<file path="config.mk">
export PLATFORM = ihp-sg13g2
export DESIGN_NAME = alu_issue
export DESIGN_NICKNAME = d
export VERILOG_FILES = /design/src/rtl/alu_issue_pkg.sv /design/src/rtl/alu_issue_fwd_mux.sv /design/src/rtl/alu_issue.sv
export SDC_FILE = /design/constraint.sdc
export NUM_CORES = 1
export LEC_CHECK = 0
export BUFFER_PORTS_ARGS = -buffer_cell sg13g2_buf_1
export CAP_MARGIN = 25
export CORE_ASPECT_RATIO = 2
export CORE_MARGIN = 25
export CORE_UTILIZATION = 52
export DETAILED_ROUTE_END_ITERATION = 7
export GPL_ROUTABILITY_DRIVEN = 1
export HOLD_SLACK_MARGIN = 0.15
export PLACE_DENSITY_LB_ADDON = 0.2
export SETUP_SLACK_MARGIN = 0.1
export SYNTH_ARGS = -nofsm -noshare
export SYNTH_HDL_FRONTEND = slang
export SYNTH_SLANG_ARGS = --single-unit
</file>
<file path="constraint.sdc">
create_clock -name clk -period 2.7 [get_ports clk]
set_input_delay 0.135 -clock clk [delete_from_list [all_inputs] [get_ports clk]]
set_output_delay 0.135 -clock clk [all_outputs]
set_load 0.005 [all_outputs]
</file>
<file path="src/rtl/alu_issue_pkg.sv">
// Shared widths, ALU op codes, EX-register payload and operand helpers for the ID/EX issue stage.
package alu_issue_pkg;

    localparam int unsigned DW  = 16;
    localparam int unsigned AW  = 4;
    localparam int unsigned OPW = 4;

    // Register address that names no register; never matches for forwarding or hazards.
    localparam logic [AW-1:0] REG_NONE = '1;

    typedef enum logic [OPW-1:0] {
        OP_ADD = 4'd0,
        OP_SUB = 4'd1,
        OP_AND = 4'd2,
        OP_OR  = 4'd3,
        OP_SLL = 4'd4,
        OP_SRL = 4'd5,
        OP_SRA = 4'd6
    } alu_op_e;

    typedef struct packed {
        logic            valid;
        alu_op_e         op;
        logic [DW-1:0]   srca;
        logic [DW-1:0]   srcb;
        logic [AW-1:0]   rd_addr;
        logic            reg_write;
        logic            mem_read;
    } ex_reg_t;

    localparam ex_reg_t EX_BUBBLE = '{
        valid:     1'b0,
        op:        OP_ADD,
        srca:      '0,
        srcb:      '0,
        rd_addr:   REG_NONE,
        reg_write: 1'b0,
        mem_read:  1'b0
    };

    function automatic logic op_known(input logic [OPW-1:0] op);
        return op <= 4'(OP_SRA);
    endfunction

    function automatic logic op_is_shift(input logic [OPW-1:0] op);
        return (op == 4'(OP_SLL)) || (op == 4'(OP_SRL)) || (op == 4'(OP_SRA));
    endfunction

    // Immediate shift amount: low three bits, with 0 standing for a shift of 8.
    function automatic logic [DW-1:0] shamt_enc(input logic [DW-1:0] imm);
        logic [DW-1:0] amt;
        if (imm[2:0] == 3'd0) begin
            amt = DW'(8);
        end else begin
            amt = DW'(imm[2:0]);
        end
        return amt;
    endfunction

endpackage

</file>
<file path="src/rtl/alu_issue_fwd_mux.sv">
// Per-operand forwarding select: EX > MEM > WB > register file, ignoring the "none" address.
module alu_issue_fwd_mux
    import alu_issue_pkg::*;
(
    input  logic [AW-1:0] src_addr,
    input  logic [DW-1:0] rf_data,
    input  logic          ex_we,
    input  logic [AW-1:0] ex_addr,
    input  logic [DW-1:0] ex_data,
    input  logic          mem_we,
    input  logic [AW-1:0] mem_addr,
    input  logic [DW-1:0] mem_data,
    input  logic          wb_we,
    input  logic [AW-1:0] wb_addr,
    input  logic [DW-1:0] wb_data,
    output logic [DW-1:0] data_c
);

    logic src_real;

    always_comb begin
        src_real = (src_addr != REG_NONE);
        data_c   = rf_data;
        if (src_real && ex_we && (ex_addr == src_addr)) begin
            data_c = ex_data;
        end else if (src_real && mem_we && (mem_addr == src_addr)) begin
            data_c = mem_data;
        end else if (src_real && wb_we && (wb_addr == src_addr)) begin
            data_c = wb_data;
        end
    end

endmodule

</file>
<file path="src/rtl/alu_issue.sv">
// ID/EX issue stage: forwards operands, lowers SUB and encodes shift amounts,
// inserts load-use bubbles and honours hold/flush before registering the ALU inputs.
module alu_issue
    import alu_issue_pkg::*;
(
    input  logic            clk,
    input  logic            rst,
    input  logic            id_valid,
    input  logic [OPW-1:0]  id_op,
    input  logic [AW-1:0]   id_rx_addr,
    input  logic [AW-1:0]   id_ry_addr,
    input  logic            id_rx_used,
    input  logic            id_ry_used,
    input  logic [DW-1:0]   id_rx_data,
    input  logic [DW-1:0]   id_ry_data,
    input  logic [DW-1:0]   id_imm,
    input  logic            id_b_sel,
    input  logic [AW-1:0]   id_rd_addr,
    input  logic            id_reg_write,
    input  logic            id_mem_read,
    input  logic [DW-1:0]   alu_result,
    input  logic            mem_reg_write,
    input  logic [AW-1:0]   mem_rd_addr,
    input  logic [DW-1:0]   mem_data,
    input  logic            wb_reg_write,
    input  logic [AW-1:0]   wb_rd_addr,
    input  logic [DW-1:0]   wb_data,
    input  logic            ex_hold,
    input  logic            flush,
    output logic            stall_id,
    output logic            ex_valid,
    output logic [OPW-1:0]  ex_op,
    output logic [DW-1:0]   ex_srca,
    output logic [DW-1:0]   ex_srcb,
    output logic [AW-1:0]   ex_rd_addr,
    output logic            ex_reg_write,
    output logic            ex_mem_read
);

    ex_reg_t       ex_q;
    ex_reg_t       ex_d;
    ex_reg_t       issue_c;
    logic          id_live_c;
    logic          rx_dep_c;
    logic          ry_dep_c;
    logic          load_use_c;
    logic          ex_fwd_we_c;
    logic [DW-1:0] rx_fwd_c;
    logic [DW-1:0] ry_fwd_c;
    logic [DW-1:0] b_raw_c;

    // A load in EX cannot forward; its value only becomes available from MEM.
    assign ex_fwd_we_c = ex_q.valid & ex_q.reg_write & ~ex_q.mem_read;

    alu_issue_fwd_mux u_fwd_a (
        .src_addr (id_rx_addr),
        .rf_data  (id_rx_data),
        .ex_we    (ex_fwd_we_c),
        .ex_addr  (ex_q.rd_addr),
        .ex_data  (alu_result),
        .mem_we   (mem_reg_write),
        .mem_addr (mem_rd_addr),
        .mem_data (mem_data),
        .wb_we    (wb_reg_write),
        .wb_addr  (wb_rd_addr),
        .wb_data  (wb_data),
        .data_c   (rx_fwd_c)
    );

    alu_issue_fwd_mux u_fwd_b (
        .src_addr (id_ry_addr),
        .rf_data  (id_ry_data),
        .ex_we    (ex_fwd_we_c),
        .ex_addr  (ex_q.rd_addr),
        .ex_data  (alu_result),
        .mem_we   (mem_reg_write),
        .mem_addr (mem_rd_addr),
        .mem_data (mem_data),
        .wb_we    (wb_reg_write),
        .wb_addr  (wb_rd_addr),
        .wb_data  (wb_data),
        .data_c   (ry_fwd_c)
    );

    // Hazard detection; an unknown op counts as no instruction and never stalls.
    always_comb begin
        id_live_c  = id_valid & op_known(id_op);
        rx_dep_c   = id_rx_used & (id_rx_addr != REG_NONE) & (id_rx_addr == ex_q.rd_addr);
        ry_dep_c   = id_ry_used & (id_ry_addr != REG_NONE) & (id_ry_addr == ex_q.rd_addr);
        load_use_c = id_live_c & ex_q.valid & ex_q.mem_read & ex_q.reg_write
                   & (rx_dep_c | ry_dep_c);
        stall_id   = ex_hold | load_use_c;
    end

    // Operand B selection and SUB lowering into the payload that would be issued.
    always_comb begin
        issue_c = EX_BUBBLE;
        if (id_b_sel) begin
            b_raw_c = op_is_shift(id_op) ? shamt_enc(id_imm) : id_imm;
        end else begin
            b_raw_c = ry_fwd_c;
        end
        issue_c.valid     = 1'b1;
        issue_c.srca      = rx_fwd_c;
        issue_c.rd_addr   = id_rd_addr;
        issue_c.reg_write = id_reg_write;
        issue_c.mem_read  = id_mem_read;
        if (id_op == 4'(OP_SUB)) begin
            issue_c.op   = OP_ADD;
            issue_c.srcb = ~b_raw_c + DW'(1);
        end else begin
            issue_c.op   = alu_op_e'(id_op);
            issue_c.srcb = b_raw_c;
        end
    end

    // Next EX contents: hold > flush > load-use > load.
    always_comb begin
        ex_d = ex_q;
        if (!ex_hold) begin
            if (flush || load_use_c || !id_live_c) begin
                ex_d = EX_BUBBLE;
            end else begin
                ex_d = issue_c;
            end
        end
    end

    always_ff @(posedge clk or negedge rst) begin
        if (!rst) begin
            ex_q <= EX_BUBBLE;
        end else begin
            ex_q <= ex_d;
        end
    end

    assign ex_valid     = ex_q.valid;
    assign ex_op        = ex_q.op;
    assign ex_srca      = ex_q.srca;
    assign ex_srcb      = ex_q.srcb;
    assign ex_rd_addr   = ex_q.rd_addr;
    assign ex_reg_write = ex_q.reg_write;
    assign ex_mem_read  = ex_q.mem_read;

endmodule

</file>
<file path="ihp-sg13g2_excerpts/config.mk">
# Some lines of ihp-sg13g2/config.mk
# The design's config.mk overrides what is set with ?=.
export DONT_USE_CELLS += \
sg13g2_lgcp_1 \
sg13g2_sighold \
sg13g2_slgcp_1 \
sg13g2_dfrbp_2
export IO_PLACER_V ?= Metal2
export IO_PLACER_H ?= Metal3
export MIN_ROUTING_LAYER    ?= Metal2
export MAX_ROUTING_LAYER    ?= Metal5
</file>
<file path="ihp-sg13g2_excerpts/tech.lef">
# Some lines of ihp-sg13g2/lef/sg13g2_tech.lef
LAYER Metal1
  TYPE ROUTING ;
  DIRECTION HORIZONTAL ;
  PITCH 0.42 ;
  WIDTH 0.16 ;
END Metal1
LAYER Metal2
  TYPE ROUTING ;
  DIRECTION VERTICAL ;
  PITCH 0.48 ;
  WIDTH 0.20 ;
END Metal2
LAYER Metal3
  TYPE ROUTING ;
  DIRECTION HORIZONTAL ;
  PITCH 0.42 ;
  WIDTH 0.20 ;
END Metal3
LAYER Metal4
  TYPE ROUTING ;
  DIRECTION VERTICAL ;
  PITCH 0.48 ;
  WIDTH 0.20 ;
END Metal4
LAYER Metal5
  TYPE ROUTING ;
  DIRECTION HORIZONTAL ;
  PITCH 0.42 ;
  WIDTH 0.20 ;
END Metal5
# Some lines of ihp-sg13g2/lef/sg13g2_stdcell.lef
SITE CoreSite
  CLASS CORE ;
  SIZE 0.48 BY 3.78 ;
END CoreSite
</file>
<file path="ihp-sg13g2_excerpts/setRC.tcl">
# Some lines of ihp-sg13g2/setRC.tcl
# Resistance in kohm and capacitance in pF, per um of wire. Final timing uses extracted values instead.
set_layer_rc -layer Metal2 -resistance 2.53519E-03 -capacitance 1.69121E-04
set_layer_rc -layer Metal3 -resistance 1.54329E-03 -capacitance 1.82832E-04
set_layer_rc -layer Metal4 -resistance 6.31424E-04 -capacitance 1.66454E-04
set_layer_rc -layer Metal5 -resistance 6.84051E-04 -capacitance 8.57431E-05
set_wire_rc -signal -resistance 2.07259E-03 -capacitance 1.73072E-04
set_wire_rc -clock -resistance 2.48603E-03 -capacitance 1.44812E-04
</file>
<file path="ihp-sg13g2_excerpts/cells.lib">
/* Parts of the Liberty data used for synthesis and timing (excerpt, values as in the source).
   Cells: for some kinds of gate, the type with the most instances after synthesis of run 1. Some
   cells of the worst setup path after layout of run 1 are included. Delay tables are given for some
   arcs of that path, cut to the rows and columns near its slews and loads. Of an arc's conditions,
   only those that set its delay on the path are kept. Everything else is left out. */
/* ihp-sg13g2/lib/sg13g2_stdcell_typ_1p20V_25C.lib */
library (sg13g2_stdcell_typ_1p20V_25C) {
  delay_model : table_lookup;
  capacitive_load_unit (1,pf);
  leakage_power_unit : "1pW";
  time_unit : "1ns";
  voltage_unit : "1V";
  nom_temperature : 25;
  nom_voltage : 1.2;
  operating_conditions (sg13g2_stdcell_typ_1p20V_25C) {
    process : 1;
    temperature : 25;
    voltage : 1.2;
  }
  lu_table_template (TIMING_DELAY_7x7ds1) {
    variable_1 : input_net_transition;
    variable_2 : total_output_net_capacitance;
  }
  cell (sg13g2_a221oi_1) {
    area : 14.5152;
    pin (Y) {
      direction : "output";
      function : "!((A1*A2)+(B1*B2)+C1)";
      timing () {
        related_pin : "C1";
        timing_sense : negative_unate;
        timing_type : combinational;
        when : "(!A1 * !A2 * B1 * !B2)";
        cell_fall (TIMING_DELAY_7x7ds1) {
          index_1 ("0.0966, 0.174");
          index_2 ("0.001, 0.0234, 0.039");
          values ( \
            "0.0502462, 0.123242, 0.160686", \
            "0.0637931, 0.158347, 0.202122" \
          );
        }
      }
    }
    pin (A1) {
      direction : "input";
      capacitance : 0.00296655;
    }
    pin (A2) {
      direction : "input";
      capacitance : 0.00300247;
    }
    pin (B1) {
      direction : "input";
      capacitance : 0.00292453;
    }
    pin (B2) {
      direction : "input";
      capacitance : 0.00302059;
    }
    pin (C1) {
      direction : "input";
      capacitance : 0.0028559;
    }
  }
  cell (sg13g2_buf_1) {
    area : 7.2576;
    pin (X) {
      direction : "output";
      function : "A";
      timing () {
        related_pin : "A";
        timing_sense : positive_unate;
        timing_type : combinational;
        cell_rise (TIMING_DELAY_7x7ds1) {
          index_1 ("0.174, 0.3294");
          index_2 ("0.0234, 0.039, 0.0648");
          values ( \
            "0.170779, 0.214343, 0.286279", \
            "0.202704, 0.246186, 0.317797" \
          );
        }
      }
    }
    pin (A) {
      direction : "input";
      capacitance : 0.00226339;
    }
  }
  cell (sg13g2_dfrbpq_1) {
    area : 48.9888;
    pin (Q) {
      direction : "output";
      function : "IQ";
      timing () {
        related_pin : "CLK";
        timing_sense : non_unate;
        timing_type : rising_edge;
        cell_rise (TIMING_DELAY_7x7ds1) {
          index_1 ("0.0186, 0.0966, 0.174");
          index_2 ("0.001, 0.0234");
          values ( \
            "0.156312, 0.221556", \
            "0.193883, 0.259702", \
            "0.219552, 0.28525" \
          );
        }
      }
    }
    pin (CLK) {
      direction : "input";
      capacitance : 0.00276968;
    }
    pin (D) {
      direction : "input";
      capacitance : 0.00141962;
    }
    pin (RESET_B) {
      direction : "input";
      capacitance : 0.00508666;
    }
    ff (IQ,IQN) {
      clear : "RESET_B'";
      clocked_on : "CLK";
      next_state : "D";
    }
  }
  cell (sg13g2_inv_1) {
    area : 5.4432;
    cell_leakage_power : 63.0032;
    pin (Y) {
      direction : "output";
      function : "!(A)";
    }
    pin (A) {
      direction : "input";
      capacitance : 0.00286745;
    }
  }
  cell (sg13g2_mux2_1) {
    area : 18.144;
    pin (X) {
      direction : "output";
      function : "(!S*A0)+(S*A1)";
      timing () {
        related_pin : "S";
        timing_sense : negative_unate;
        timing_type : combinational;
        when : "(A0 * !A1)";
        cell_fall (TIMING_DELAY_7x7ds1) {
          index_1 ("0.174, 0.3294, 0.6408");
          index_2 ("0.001, 0.0234");
          values ( \
            "0.193266, 0.259153", \
            "0.223782, 0.289763", \
            "0.268417, 0.334422" \
          );
        }
      }
    }
    pin (A0) {
      direction : "input";
      capacitance : 0.00278055;
    }
    pin (A1) {
      direction : "input";
      capacitance : 0.00288461;
    }
    pin (S) {
      direction : "input";
      capacitance : 0.00505031;
    }
  }
  cell (sg13g2_nand2_1) {
    area : 7.2576;
    cell_leakage_power : 81.2456;
    pin (Y) {
      direction : "output";
      function : "!(A*B)";
    }
    pin (A) {
      direction : "input";
      capacitance : 0.00288593;
    }
    pin (B) {
      direction : "input";
      capacitance : 0.00297812;
    }
  }
  cell (sg13g2_o21ai_1) {
    area : 9.072;
    cell_leakage_power : 126.64;
    pin (Y) {
      direction : "output";
      function : "!((A1+A2)*B1)";
    }
    pin (A1) {
      direction : "input";
      capacitance : 0.00337155;
    }
    pin (A2) {
      direction : "input";
      capacitance : 0.0033406;
    }
    pin (B1) {
      direction : "input";
      capacitance : 0.00320963;
    }
  }
  cell (sg13g2_or4_1) {
    area : 14.5152;
    pin (X) {
      direction : "output";
      function : "(A+B+C+D)";
      timing () {
        related_pin : "D";
        timing_sense : positive_unate;
        timing_type : combinational;
        cell_fall (TIMING_DELAY_7x7ds1) {
          index_1 ("0.174, 0.3294");
          index_2 ("0.001, 0.0234");
          values ( \
            "0.190548, 0.278023", \
            "0.228767, 0.317814" \
          );
        }
      }
    }
    pin (A) {
      direction : "input";
      capacitance : 0.00258785;
    }
    pin (B) {
      direction : "input";
      capacitance : 0.00249715;
    }
    pin (C) {
      direction : "input";
      capacitance : 0.00246439;
    }
    pin (D) {
      direction : "input";
      capacitance : 0.00238229;
    }
  }
}
</file>
# [Cells and area after synthesis of run 1, for the excerpt's cell types]
[synth_cells_by_type] cell="o21ai_1" count=72 total_area_um2=653.2
[synth_cells_by_type] cell="nand2_1" count=66 total_area_um2=479.0
[synth_cells_by_type] cell="inv_1" count=45 total_area_um2=244.9
[synth_cells_by_type] cell="dfrbpq_1" count=42 total_area_um2=2057.5
[synth_cells_by_type] cell="buf_1" count=37 total_area_um2=268.5
[synth_cells_by_type] cell="mux2_1" count=20 total_area_um2=362.9
[synth_cells_by_type] cell="a221oi_1" count=17 total_area_um2=246.8
[synth_cells_by_type] cell="or4_1" count=3 total_area_um2=43.5
[synth_cells_by_type] cell="types not in the excerpt (25)" count=241 total_area_um2=2663.7
[synth_cells_by_type] cell="total" count=543 total_area_um2=7020.1

# [Worst setup path after layout of run 1, arc by arc]
# With extracted wires. A load is pins plus wire; the timer also models wire resistance, so a delay can differ from the table's value at that load.
[layout_path_start] path_type="register to register" launch_clk_at_ns=0.1709
[layout_arcs] cell="dfrbpq_1" pins="CLK to Q" edges="rise to rise" input_wire_delay_ns=0.0000 input_transition_ns=0.0281 fanout=4 output_load_pF=0.0182 cell_delay_ns=0.2109 out_arrival_ns=0.3818
[layout_arcs] cell="nand3b_1" pins="B to Y" edges="rise to fall" input_wire_delay_ns=0.0002 input_transition_ns=0.0816 fanout=3 output_load_pF=0.0255 cell_delay_ns=0.2317 out_arrival_ns=0.6136
[layout_arcs] cell="or4_1" pins="D to X" edges="fall to fall" input_wire_delay_ns=0.0009 input_transition_ns=0.2292 fanout=3 output_load_pF=0.0116 cell_delay_ns=0.2459 out_arrival_ns=0.8604
[layout_arcs] cell="o21ai_1" pins="A2 to Y" edges="fall to rise" input_wire_delay_ns=0.0001 input_transition_ns=0.0708 fanout=5 output_load_pF=0.0242 cell_delay_ns=0.2456 out_arrival_ns=1.1062
[layout_arcs] cell="buf_1" pins="A to X" edges="rise to rise" input_wire_delay_ns=0.0001 input_transition_ns=0.2652 fanout=7 output_load_pF=0.0351 cell_delay_ns=0.2216 out_arrival_ns=1.3278
[layout_arcs] cell="a221oi_1" pins="C1 to Y" edges="rise to fall" input_wire_delay_ns=0.0011 input_transition_ns=0.1496 fanout=2 output_load_pF=0.0112 cell_delay_ns=0.0995 out_arrival_ns=1.4285
[layout_arcs] cell="nor4_2" pins="A to Y" edges="fall to rise" input_wire_delay_ns=0.0001 input_transition_ns=0.1166 fanout=3 output_load_pF=0.0153 cell_delay_ns=0.2273 out_arrival_ns=1.6559
[layout_arcs] cell="a21oi_2" pins="A1 to Y" edges="rise to fall" input_wire_delay_ns=0.0002 input_transition_ns=0.1879 fanout=8 output_load_pF=0.0398 cell_delay_ns=0.1963 out_arrival_ns=1.8524
[layout_arcs] cell="a221oi_1" pins="C1 to Y" edges="fall to rise" input_wire_delay_ns=0.0014 input_transition_ns=0.1584 fanout=2 output_load_pF=0.0146 cell_delay_ns=0.2149 out_arrival_ns=2.0687
[layout_arcs] cell="mux2_1" pins="S to X" edges="rise to fall" input_wire_delay_ns=0.0003 input_transition_ns=0.2428 fanout=1 output_load_pF=0.0047 cell_delay_ns=0.2177 out_arrival_ns=2.2867
[layout_arcs] cell="o21ai_1" pins="A2 to Y" edges="fall to rise" input_wire_delay_ns=0.0000 input_transition_ns=0.0441 fanout=1 output_load_pF=0.0018 cell_delay_ns=0.0734 out_arrival_ns=2.3601
[layout_path_end] t_arrival_ns=2.3601 t_required_ns=2.7437 slack_ns=0.3835

==> results.sh, run 1 <==
export IMPL_metal4_wirelength_um=1770
export IMPL_route_metal3_wl_um=9360
export IMPL_layout_min_cycle_time_ps=2320
export IMPL_final_util_pct=64.6
export IMPL_layout_worst_path_cycle_share_pct=85.8
export IMPL_io_buffers=174
export IMPL_worstHoldPathType="input pin to flop"
export IMPL_critical_path_required_ps=2740
export IMPL_multiInputGateArea_um2=4270
export IMPL_power_leakage_nw=323
export IMPL_cts_buffers=9
export IMPL_detail_route_antenna_nets=0
export IMPL_ys_warn_count=1
export IMPL_holdPathStages=3
export IMPL_die_area_um2=28300
export IMPL_synthDistinctLibCells=33
export IMPL_insertion_delay_ps=180
export IMPL_layout_common_cells="buf_1, o21ai_1, nand2_1"
export IMPL_drv_slew=0
export IMPL_max_stage_delay_ps=250
export IMPL_synthFlopType="dfrbpq_1"
export IMPL_syn_inst=543
export IMPL_vias_per_cell=6.60
export IMPL_diodes=0
export IMPL_tns_ps=0
export IMPL_die_x_um=132
export IMPL_synth_seq_cells=42
export IMPL_cp_depth=10
export IMPL_skew_ps=4.24
export IMPL_swShare_pct=22.3
export IMPL_rsz0062_at_grt="false"
export IMPL_coreArea_um2=13300
export IMPL_crit_arrival_ps=2360
export IMPL_vias=4896
export IMPL_critPathKind="flop to flop"
export IMPL_die_y_um=214
export IMPL_timing_fmax_mhz=432
export IMPL_layout_commonest_cell="buf_1"
export IMPL_ctsResizeCount=0
export IMPL_drv_fanout=0
export IMPL_endpoint_kind="flop"
export IMPL_placed_cells=721
export IMPL_p_per_area_nw_per_um2=188
export IMPL_final_hold_viol_count=0
export IMPL_seq_area_um2=2060
export IMPL_slew_headroom_pct=78.4
export IMPL_ys_seq_area_share_pct=29.3
export IMPL_setup_viol=0
export IMPL_worst_r2r_path_depth=10
export IMPL_intPower_w=0.00125
export IMPL_start_util_pct=52.9
export IMPL_yosysTopAreaCellShare_pct=29.3
export IMPL_clock_power_share_pct=26.1
export IMPL_routed_wl_um=22600
export IMPL_io_pins=176
export IMPL_drc=0
export IMPL_power_switching_w=0.000360
export IMPL_grt_use_total_pct=10.8
export IMPL_dpl_worst_slack_ps=394
export IMPL_drive_above_1_share_pct=2.16
export IMPL_grt_overflow_total=0
export IMPL_finalNonFillerCells=742
export IMPL_worstMarginPinSlew_ps=542
export IMPL_peakVddDrop_uv=3510
export IMPL_cts_tree="built"
export IMPL_synth_top_area_cell="dfrbpq_1"
export IMPL_worstPathMaxFanout=8
export IMPL_cts_setup_buffers=0
export IMPL_syn_to_final_growth_pct=21.9
export IMPL_grt_antenna_before_repair=0
export IMPL_seqPwrFrac_pct=54.7
export IMPL_core_rowCount=43
export IMPL_start_kind="flop"
export IMPL_dpl_cell_area_um2=8220
export IMPL_synth_area_top_cells="dfrbpq_1, o21ai_1, nand2_1"
export IMPL_n_tap_cell=0
export IMPL_wire_per_inst_um=30.5
export IMPL_grt_pass1_vias=4653
export IMPL_cts_root_buffer_cell="buf_8"
export IMPL_critPathSlowestCell="or4_1"
export IMPL_cpLargestDelayFamily="compound AO/OA/AOI/OAI gates"
export IMPL_clk_pin_slew_worst_paths_ps=30
export IMPL_drt_initial_drc_count=494
export IMPL_synth_fp_nets=675
export IMPL_clockBufferDepth=2
export IMPL_grt_max_degree=9
export IMPL_grt_pass1_wl_um=33400
export IMPL_outcome="completed"
export IMPL_critical_path_buf_inv_count=1
export IMPL_clock_sinks=42
export IMPL_place_congestion=0.602
export IMPL_avgSynthCellArea_um2=12.9
export IMPL_drt_metal2_wl_um=11500
export IMPL_power_frac_comb_pct=19.3
export IMPL_nets=870
export IMPL_h_tree_depth=3
export IMPL_setup_slack_ps=384
export IMPL_dp_hpwl_um=20000
export IMPL_first_pass_iters=5
export IMPL_synth_area_um2=7020
export IMPL_stdcell_area_um2=8560
export IMPL_cap_violations=0
export IMPL_fillCellCount=753
export IMPL_crit_chain="nand3b_1 > or4_1 > o21ai_1 > buf_1 > a221oi_1 > nor4_2 > a21oi_2 > a221oi_1 > mux2_1 > o21ai_1"
[cell usage after synthesis (4+ instances only)]
master,n
buf_1,37
a21o_1,9
and3_1,13
o21ai_1,72
or3_1,4
a22oi_1,43
nor2b_1,7
a21oi_1,16
mux2_1,20
xnor2_1,21
buf_2,4
nand2b_1,7
a221oi_1,17
and4_1,4
nor3_1,11
or2_1,6
nor4_1,8
nand4_1,8
nand2_1,66
buf_8,4
and2_1,9
nand3_1,23
inv_1,45
xor2_1,9
dfrbpq_1,42
nor2_1,22
[cell type report]
type	instances	share of cell area, %
flip-flops and latches	42	24.0
repair buffers	232	20.3
multi-input cells	407	49.9
clock inverters	6	0.381
clock buffers	9	2.48
tie cells	1	0.0848
inverters	45	2.86
[metrics by stage]
step           total power [W]  hold WS [ps]
2_1_floorplan          0.00107           217
3_3_place_gp           0.00118           278
3_5_place_dp           0.00119           281
4_1_cts                0.00161           162
5_1_grt                0.00168           175
6_report               0.00161           186
[worst min-delay path, cell delays in order]
cell	delay, ps
buf_1	90
nand2_1	50
o21ai_1	50
[sequential cells by signal, indices dropped and copies added, names as in the netlist]
name	flops
ex_srca	16
ex_op	3
ex_srcb	16
ex_rd_addr	4
ex_mem_read	1
ex_valid	1
ex_reg_write	1
[cells by family after synthesis]
family,Yosys count,synth area share (%)
and+or+nand+nor,198,25.8
xor gates and xnor gates,30,6.20
other,1,0.103
AOI/OAI and AO/OA,159,23.6
muxes,20,5.17
DFF,42,29.3
buffers and inverters,93,9.80
[path summary, 6_finish.rpt]
kind,startpoint,end,slack (ps)
max,ex_reg_write,ex_srcb[12],380
min,id_op[0],ex_op[0],190
max reg2reg,ex_reg_write,ex_srcb[12],380
min reg2reg,ex_srcb[7],ex_srcb[7],290
max in group asynchronous,rst,ex_srcb[8],1820
min in group asynchronous,rst,ex_rd_addr[2],250
[layer usage]
metal	GRT usage [%]	part of all wire, %	vias to the layer above
Metal1	-	-	2349
Metal2	29.5	51	2278
Metal3	15.4	41	269
Metal4	0.197	7.8	0
Metal5	0	0	-
[what timing repair did]
action | 4_1_cts | 5_1_grt
hold endpoints to repair | 6 | 0
hold buffers | 6 | 0
endpoints found under the setup margin | 0 | 0
[power by group through the flow]
stage | logic [W] | clock network [W] | registers (W)
finish | 0.000311 | 0.000420 | 0.000881
global route | 0.000341 | 0.000454 | 0.000883
CTS | 0.000307 | 0.000426 | 0.000881
detailed placement | 0.000300 | 0 | 0.000889
global placement | 0.000294 | 0 | 0.000888
floorplan | 0.000181 | 0 | 0.000888
Note: power is estimated with default switching activity, not from simulation.
==> inputs of run 2 (changes only) <==
--- a/config.mk
+++ b/config.mk
@@ -9,7 +9,7 @@
 export CAP_MARGIN = 25
 export CORE_ASPECT_RATIO = 2
 export CORE_MARGIN = 25
-export CORE_UTILIZATION = 52
+export CORE_UTILIZATION = 30
 export DETAILED_ROUTE_END_ITERATION = 7
 export GPL_ROUTABILITY_DRIVEN = 1
 export HOLD_SLACK_MARGIN = 0.15
==> run 2 against run 1 <==
Routed wire length grew 12%. First-iteration DRC count shrank 43%. Via count shrank 3.7%. Hold slack gained 3.5 ps. Sequential power is essentially flat. Worst setup slack gained 42 ps. Maximum frequency grew 1.9%. Largest power group unchanged. Highest routed layer is now Metal5.
==> results.sh, run 2 (synthesis results as in run 1) <==
export IMPL_outcome="completed"
export IMPL_grt_use_total_pct=8.05
export IMPL_syn_to_final_growth_pct=22.1
export IMPL_worst_r2r_path_depth=10
export IMPL_layout_min_cycle_time_ps=2270
export IMPL_io_buffers=174
export IMPL_wire_per_inst_um=33.9
export IMPL_drive_above_1_share_pct=2.15
export IMPL_die_x_um=158
export IMPL_worstHoldPathType="input pin to flop"
export IMPL_worst_r2r_endpoint="ex_srcb[12]"
export IMPL_critPathKind="flop to flop"
export IMPL_core_rowCount=56
export IMPL_layout_commonest_cell="buf_1"
export IMPL_insertion_delay_ps=180
export IMPL_grt_overflow_total=0
export IMPL_slew_headroom_pct=76.2
export IMPL_placed_cells=723
export IMPL_peakVddDrop_uv=2430
export IMPL_first_pass_iters=5
export IMPL_start_kind="flop"
export IMPL_holdPathStages=3
export IMPL_worstHoldEndpoint="ex_op[0]"
export IMPL_h_tree_depth=3
export IMPL_crit_arrival_ps=2320
export IMPL_layout_common_cells="buf_1, o21ai_1, nand2_1"
export IMPL_clk_pin_slew_worst_paths_ps=30
export IMPL_grt_antenna_before_repair=0
export IMPL_endpoint_kind="flop"
export IMPL_crit_path_start="ex_rd_addr[0]"
export IMPL_finalNonFillerCells=744
export IMPL_regToRegSetupSlack_ps=430
export IMPL_die_y_um=266
export IMPL_routed_wl_um=25200
export IMPL_coreArea_um2=22800
export IMPL_drv_fanout=0
export IMPL_diodes=0
export IMPL_hold_start="id_op[0]"
export IMPL_n_tap_cell=0
export IMPL_place_congestion=0.596
export IMPL_p_per_area_nw_per_um2=190
export IMPL_detail_route_antenna_nets=0
export IMPL_grt_pass1_wl_um=35700
export IMPL_setup_viol=0
export IMPL_vias_per_cell=6.34
export IMPL_layout_worst_path_cycle_share_pct=84.2
export IMPL_power_leakage_nw=899
export IMPL_drc=0
export IMPL_grt_max_degree=9
export IMPL_drv_slew=0
export IMPL_timing_fmax_mhz=440
export IMPL_whs_ps=190
export IMPL_worstReg2RegStart="ex_rd_addr[0]"
export IMPL_dp_hpwl_um=22500
export IMPL_rsz0062_at_grt="false"
export IMPL_cts_buffers=9
export IMPL_clock_sinks=42
export IMPL_cap_violations=0
export IMPL_skew_ps=4.40
export IMPL_grt_pass1_vias=4811
export IMPL_fillCellCount=1589
export IMPL_drt_initial_drc_count=283
export IMPL_die_area_um2=42100
export IMPL_worstPathMaxFanout=8
export IMPL_vias=4717
export IMPL_cts_setup_buffers=0
export IMPL_fin_total_pwr_w=0.00163
export IMPL_worstMarginPinSlew_ps=596
export IMPL_start_util_pct=30.9
export IMPL_io_pins=176
export IMPL_clockBufferDepth=2
export IMPL_ctsResizeCount=0
export IMPL_critical_path_required_ps=2750
export IMPL_final_hold_viol_count=0
export IMPL_tns_ps=0
export IMPL_cts_tree="built"
export IMPL_nets=872
export IMPL_cts_root_buffer_cell="buf_8"
-- run 2: critical path, stage by stage (launching register included) --
cell and delay, ps:
dfrbpq_1 250, xnor2_1 140, or4_1 260, o21ai_1 250
buf_1 230, a221oi_1 100, nor4_2 220, a21oi_2 200
a221oi_1 200, mux2_1 210, o21ai_1 70
-- run 2: cell type report --
cell class	instances	area [um2]	area share, %
clock buffers	9	212	2.48
flip-flops and latches	42	2060	24.0
clock inverters	6	32.7	0.381
inverters	45	245	2.86
tie cells	1	7.26	0.0846
repair buffers	234	1750	20.4
multi-input cells	407	4270	49.8
-- run 2: report_power, final --
group	switching [W]	internal, W
clock network	0.000176	0.000251
logic	0.000189	0.000129
registers	0.00000916	0.000872
-- run 2: how the worst max path moves through the flow --
| stage | cells after the start | slack, ps | end |
|---|---|---|---|
| 6_report | 10 | 430 | ex_srcb[12] |
| 5_1_grt | 10 | 230 | ex_srcb[12] |
| 4_1_cts | 10 | 390 | ex_srcb[12] |
| 3_5_place_dp | 12 | 380 | ex_srcb[12] |
| 3_3_place_gp | 12 | 490 | ex_srcb[12] |
| 2_1_floorplan | 10 | 790 | ex_srcb[12] |
-- run 2: per-stage QoR --
stage | cell area (um2) | worst slack, ps | utilization [%]
after floorplan | 7020 | 792 | -
after global placement | 8230 | 490 | 36.2
after detailed placement | 8230 | 379 | 36.2
after CTS | 8580 | 390 | 37.7
after global routing | 8580 | 231 | 37.7
final | 8580 | 426 | 37.7
-- run 2: timing repair --
item / in CTS / in global routing
hold endpoints to repair: 6 / 0
setup endpoints to repair: 0 / 0
hold buffers: 6 / 0
-- run 2: layer usage --
metal,share of wire (%),wire (um),global-route usage (%)
Metal3,48,12200,13.5
Metal5,0.063,16,0
Metal2,48,12200,19.1
Metal4,3.3,840,0.140
==> inputs of run 3 (changes only) <==
--- a/config.mk
+++ b/config.mk
@@ -5,6 +5,7 @@
 export SDC_FILE = /design/constraint.sdc
 export NUM_CORES = 1
 export LEC_CHECK = 0
+export ABC_AREA = 1
 export BUFFER_PORTS_ARGS = -buffer_cell sg13g2_buf_1
 export CAP_MARGIN = 25
 export CORE_ASPECT_RATIO = 2
==> constraint.sdc (replaced) <==
create_clock -name clk -period 2.3 [get_ports clk]
set_input_delay 0.115 -clock clk [delete_from_list [all_inputs] [get_ports clk]]
set_output_delay 0.115 -clock clk [all_outputs]
set_load 0.005 [all_outputs]
==> run 3 against run 2 <==
Clock power up 17%. Combinational power up 6%. Highest routed layer unchanged. Area after synthesis decreased by 7.7%. Synthesized cell count rose by 3.9%. Core utilization is 2.6 points higher. Worst setup slack lost 300 ps. First-iteration DRC count shrank 23%.
==> results.sh, run 3 <==
export IMPL_ys_warn_count=1
export IMPL_multiInputGateArea_um2=3700
export IMPL_avgSynthCellArea_um2=11.5
export IMPL_core_rowCount=54
export IMPL_detail_route_antenna_nets=0
export IMPL_fillCellCount=1451
export IMPL_drv_fanout=0
export IMPL_io_pins=176
export IMPL_critical_path_buf_inv_count=1
export IMPL_slew_headroom_pct=86.4
export IMPL_regToRegSetupSlack_ps=130
export IMPL_grt_use_total_pct=8.04
export IMPL_drv_slew=0
export IMPL_outcome="completed"
export IMPL_rsz0062_at_grt="true"
export IMPL_diodes=0
export IMPL_worstPathMaxFanout=5
export IMPL_power_leakage_nw=807
export IMPL_skew_ps=2.84
export IMPL_critPathSlowestCell="dfrbpq_2"
export IMPL_vias=4654
export IMPL_cts_buffers=9
export IMPL_wire_per_inst_um=29.5
export IMPL_whs_ps=168
export IMPL_coreArea_um2=21100
export IMPL_endpoint_kind="flop"
export IMPL_final_hold_viol_count=0
export IMPL_synth_fp_nets=696
export IMPL_synth_area_um2=6480
export IMPL_dp_hpwl_um=21000
export IMPL_place_congestion=0.566
export IMPL_timing_fmax_mhz=460
export IMPL_cts_tree="built"
export IMPL_cpLargestDelayFamily="simple AND/OR/NAND/NOR gates"
export IMPL_die_area_um2=39700
export IMPL_seq_area_um2=2060
export IMPL_setup_viol=0
export IMPL_synth_area_top_cells="dfrbpq_1, o21ai_1, nand2_1"
export IMPL_clockBufferDepth=2
export IMPL_grt_overflow_total=0
export IMPL_worstHoldPathType="input pin to asynchronous set/reset pin"
export IMPL_cap_violations=0
export IMPL_vias_per_cell=5.75
export IMPL_crit_path_start="ex_rd_addr[3]"
export IMPL_syn_inst=564
export IMPL_worstMarginPinSlew_ps=341
export IMPL_cpMostUsedCell="nand2_2"
export IMPL_synthFlopType="dfrbpq_1"
export IMPL_n_tap_cell=0
export IMPL_grt_max_degree=9
export IMPL_clock_sinks=42
export IMPL_synthDistinctLibCells=31
export IMPL_layout_common_cells="buf_1, o21ai_1, inv_1"
export IMPL_layout_worst_path_cycle_share_pct=94.5
export IMPL_crit_arrival_ps=2230
export IMPL_grt_pass1_vias=4573
export IMPL_start_kind="flop"
export IMPL_routed_wl_um=23800
export IMPL_cts_root_buffer_cell="buf_8"
export IMPL_critical_path_required_ps=2360
export IMPL_layout_commonest_cell="buf_1"
export IMPL_drive_above_1_share_pct=5.81
export IMPL_first_pass_iters=4
export IMPL_synth_top_area_cell="dfrbpq_1"
export IMPL_critPathKind="flop to flop"
export IMPL_crit_chain="nor2_2 > nand2b_2 > nor3_2 > nand3_1 > inv_2 > a21oi_2 > nand2_2 > nand2_2 > nor2_2 > nand4_1 > nor3_2 > nand4_1 > nor3_2 > nand3_1 > nand2_2 > nand2_2 > nand2_2 > nand3_1 > nand2_1"
export IMPL_layout_min_cycle_time_ps=2170
export IMPL_setup_slack_ps=127
export IMPL_max_stage_delay_ps=210
export IMPL_nets=937
export IMPL_synth_seq_cells=42
export IMPL_peakVddDrop_uv=3930
export IMPL_synthMostInstantiatedCell="o21ai_1"
export IMPL_start_util_pct=30.8
export IMPL_die_x_um=154
export IMPL_yosysTopAreaCellShare_pct=31.8
export IMPL_worst_r2r_endpoint="ex_srcb[15]"
export IMPL_synth_common_cells="o21ai_1, nand2_1, inv_1"
export IMPL_dpl_worst_slack_ps=-7.54
export IMPL_p_per_area_nw_per_um2=220
export IMPL_worst_r2r_path_depth=19
export IMPL_tns_ps=0
export IMPL_syn_to_final_growth_pct=30.9
export IMPL_grt_pass1_wl_um=34100
export IMPL_drt_initial_drc_count=219
export IMPL_clk_pin_slew_worst_paths_ps=30
export IMPL_worstReg2RegStart="ex_rd_addr[3]"
export IMPL_drc=0
export IMPL_insertion_delay_ps=180
export IMPL_die_y_um=258
export IMPL_io_buffers=174
export IMPL_ys_seq_area_share_pct=31.8
export IMPL_h_tree_depth=3
export IMPL_final_util_pct=40.3
export IMPL_grt_antenna_before_repair=0
## run 3: changes by cell type in the layout (fill, tap and decap cells not counted), moves of 9 or more
cell | previous run | this run
a21oi_1 | 16 | 51
a221oi_1 | 17 | 1
a22oi_1 | 43 | 15
and3_1 | 13 | 1
buf_1 | 228 | 248
inv_1 | 51 | 81
mux2_1 | 20 | 0
nand2_1 | 66 | 75
nand2_2 | 2 | 12
nand2b_1 | 7 | 26
nor2_1 | 22 | 35
o21ai_1 | 72 | 126
xnor2_1 | 21 | 2
## run 3: layout make-up
cell class,instances,area share [%]
Clock inverter,6,0.385
Timing Repair Buffer,265,24.1
Clock buffer,9,2.50
Sequential cell,42,24.3
Inverter,77,5.03
Multi-Input combinational cell,409,43.6
Tie cell,1,0.0855
## run 3: power breakdown
group | total [W] | switching, W | internal (W)
logic | 0.000336 | 0.000203 | 0.000133
registers | 0.00103 | 0.00000992 | 0.00102
clock network | 0.000499 | 0.000203 | 0.000295
total | 0.00187 | 0.000416 | 0.00145
## run 3: cells by family (layout without fill, tap and decap cells)
family                    Yosys count  count (layout)  share of synthesized area (%)
buffers and inverters             112             357                           11.6
other                               1               1                          0.112
xor gates and xnor gates            8               8                           1.79
DFF                                42              42                           31.8
and+or+nand+nor                   201             201                           25.9
AOI/OAI and AO/OA                 200             200                           28.8
## run 3: worst max-delay path by stage
stage	endpoint	slack (ps)	depth (start not counted)
6_report	ex_srcb[15]	130	19
5_1_grt	ex_srcb[15]	-30	18
4_1_cts	ex_srcb[11]	100	19
3_5_place_dp	ex_srcb[15]	-8	20
3_3_place_gp	ex_srcb[15]	50	20
2_1_floorplan	ex_srcb[15]	400	19
## run 3: timing repair
item	4_1_cts	5_1_grt
setup buffers	1	14
gates cloned	0	0
hold buffers	8	0
gates resized for setup	0	17
endpoints found under the setup margin	2	9
pin swaps	0	13
endpoints found under the hold margin	8	0
## run 3: stage by stage
| stage | std cells | cell area (um2) | total power, W |
|---|---|---|---|
| 4_1_cts | 795 | 8320 | 0.00187 |
| 6_report | 809 | 8480 | 0.00187 |
| 3_5_place_dp | 771 | 7930 | 0.00136 |
| 5_1_grt | 809 | 8480 | 0.00195 |
| 2_1_floorplan | 564 | 6480 | 0.00120 |
| 3_3_place_gp | 771 | 7930 | 0.00136 |
## run 3: worst reg2reg max path, stage by stage, from the launching register on
cell      delay [ps]
dfrbpq_2         210
nor2_2            40
nand2b_2         120
nor3_2           130
nand3_1          150
inv_2            110
a21oi_2           80
nand2_2           40
nand2_2           50
nor2_2            80
nand4_1          180
nor3_2           140
nand4_1          170
nor3_2           150
nand3_1          110
nand2_2           80
nand2_2           60
nand2_2           30
nand3_1           80
nand2_1           40
## run 3: routing by layer
layer | routed length [um] | GRT usage (%) | vias up
Metal2 | 12400 | 21.2 | 2113
Metal4 | 1020 | 0.266 | 2
Metal3 | 10400 | 11.8 | 156
Metal5 | 4 | 0 | -
Metal1 | - | - | 2383
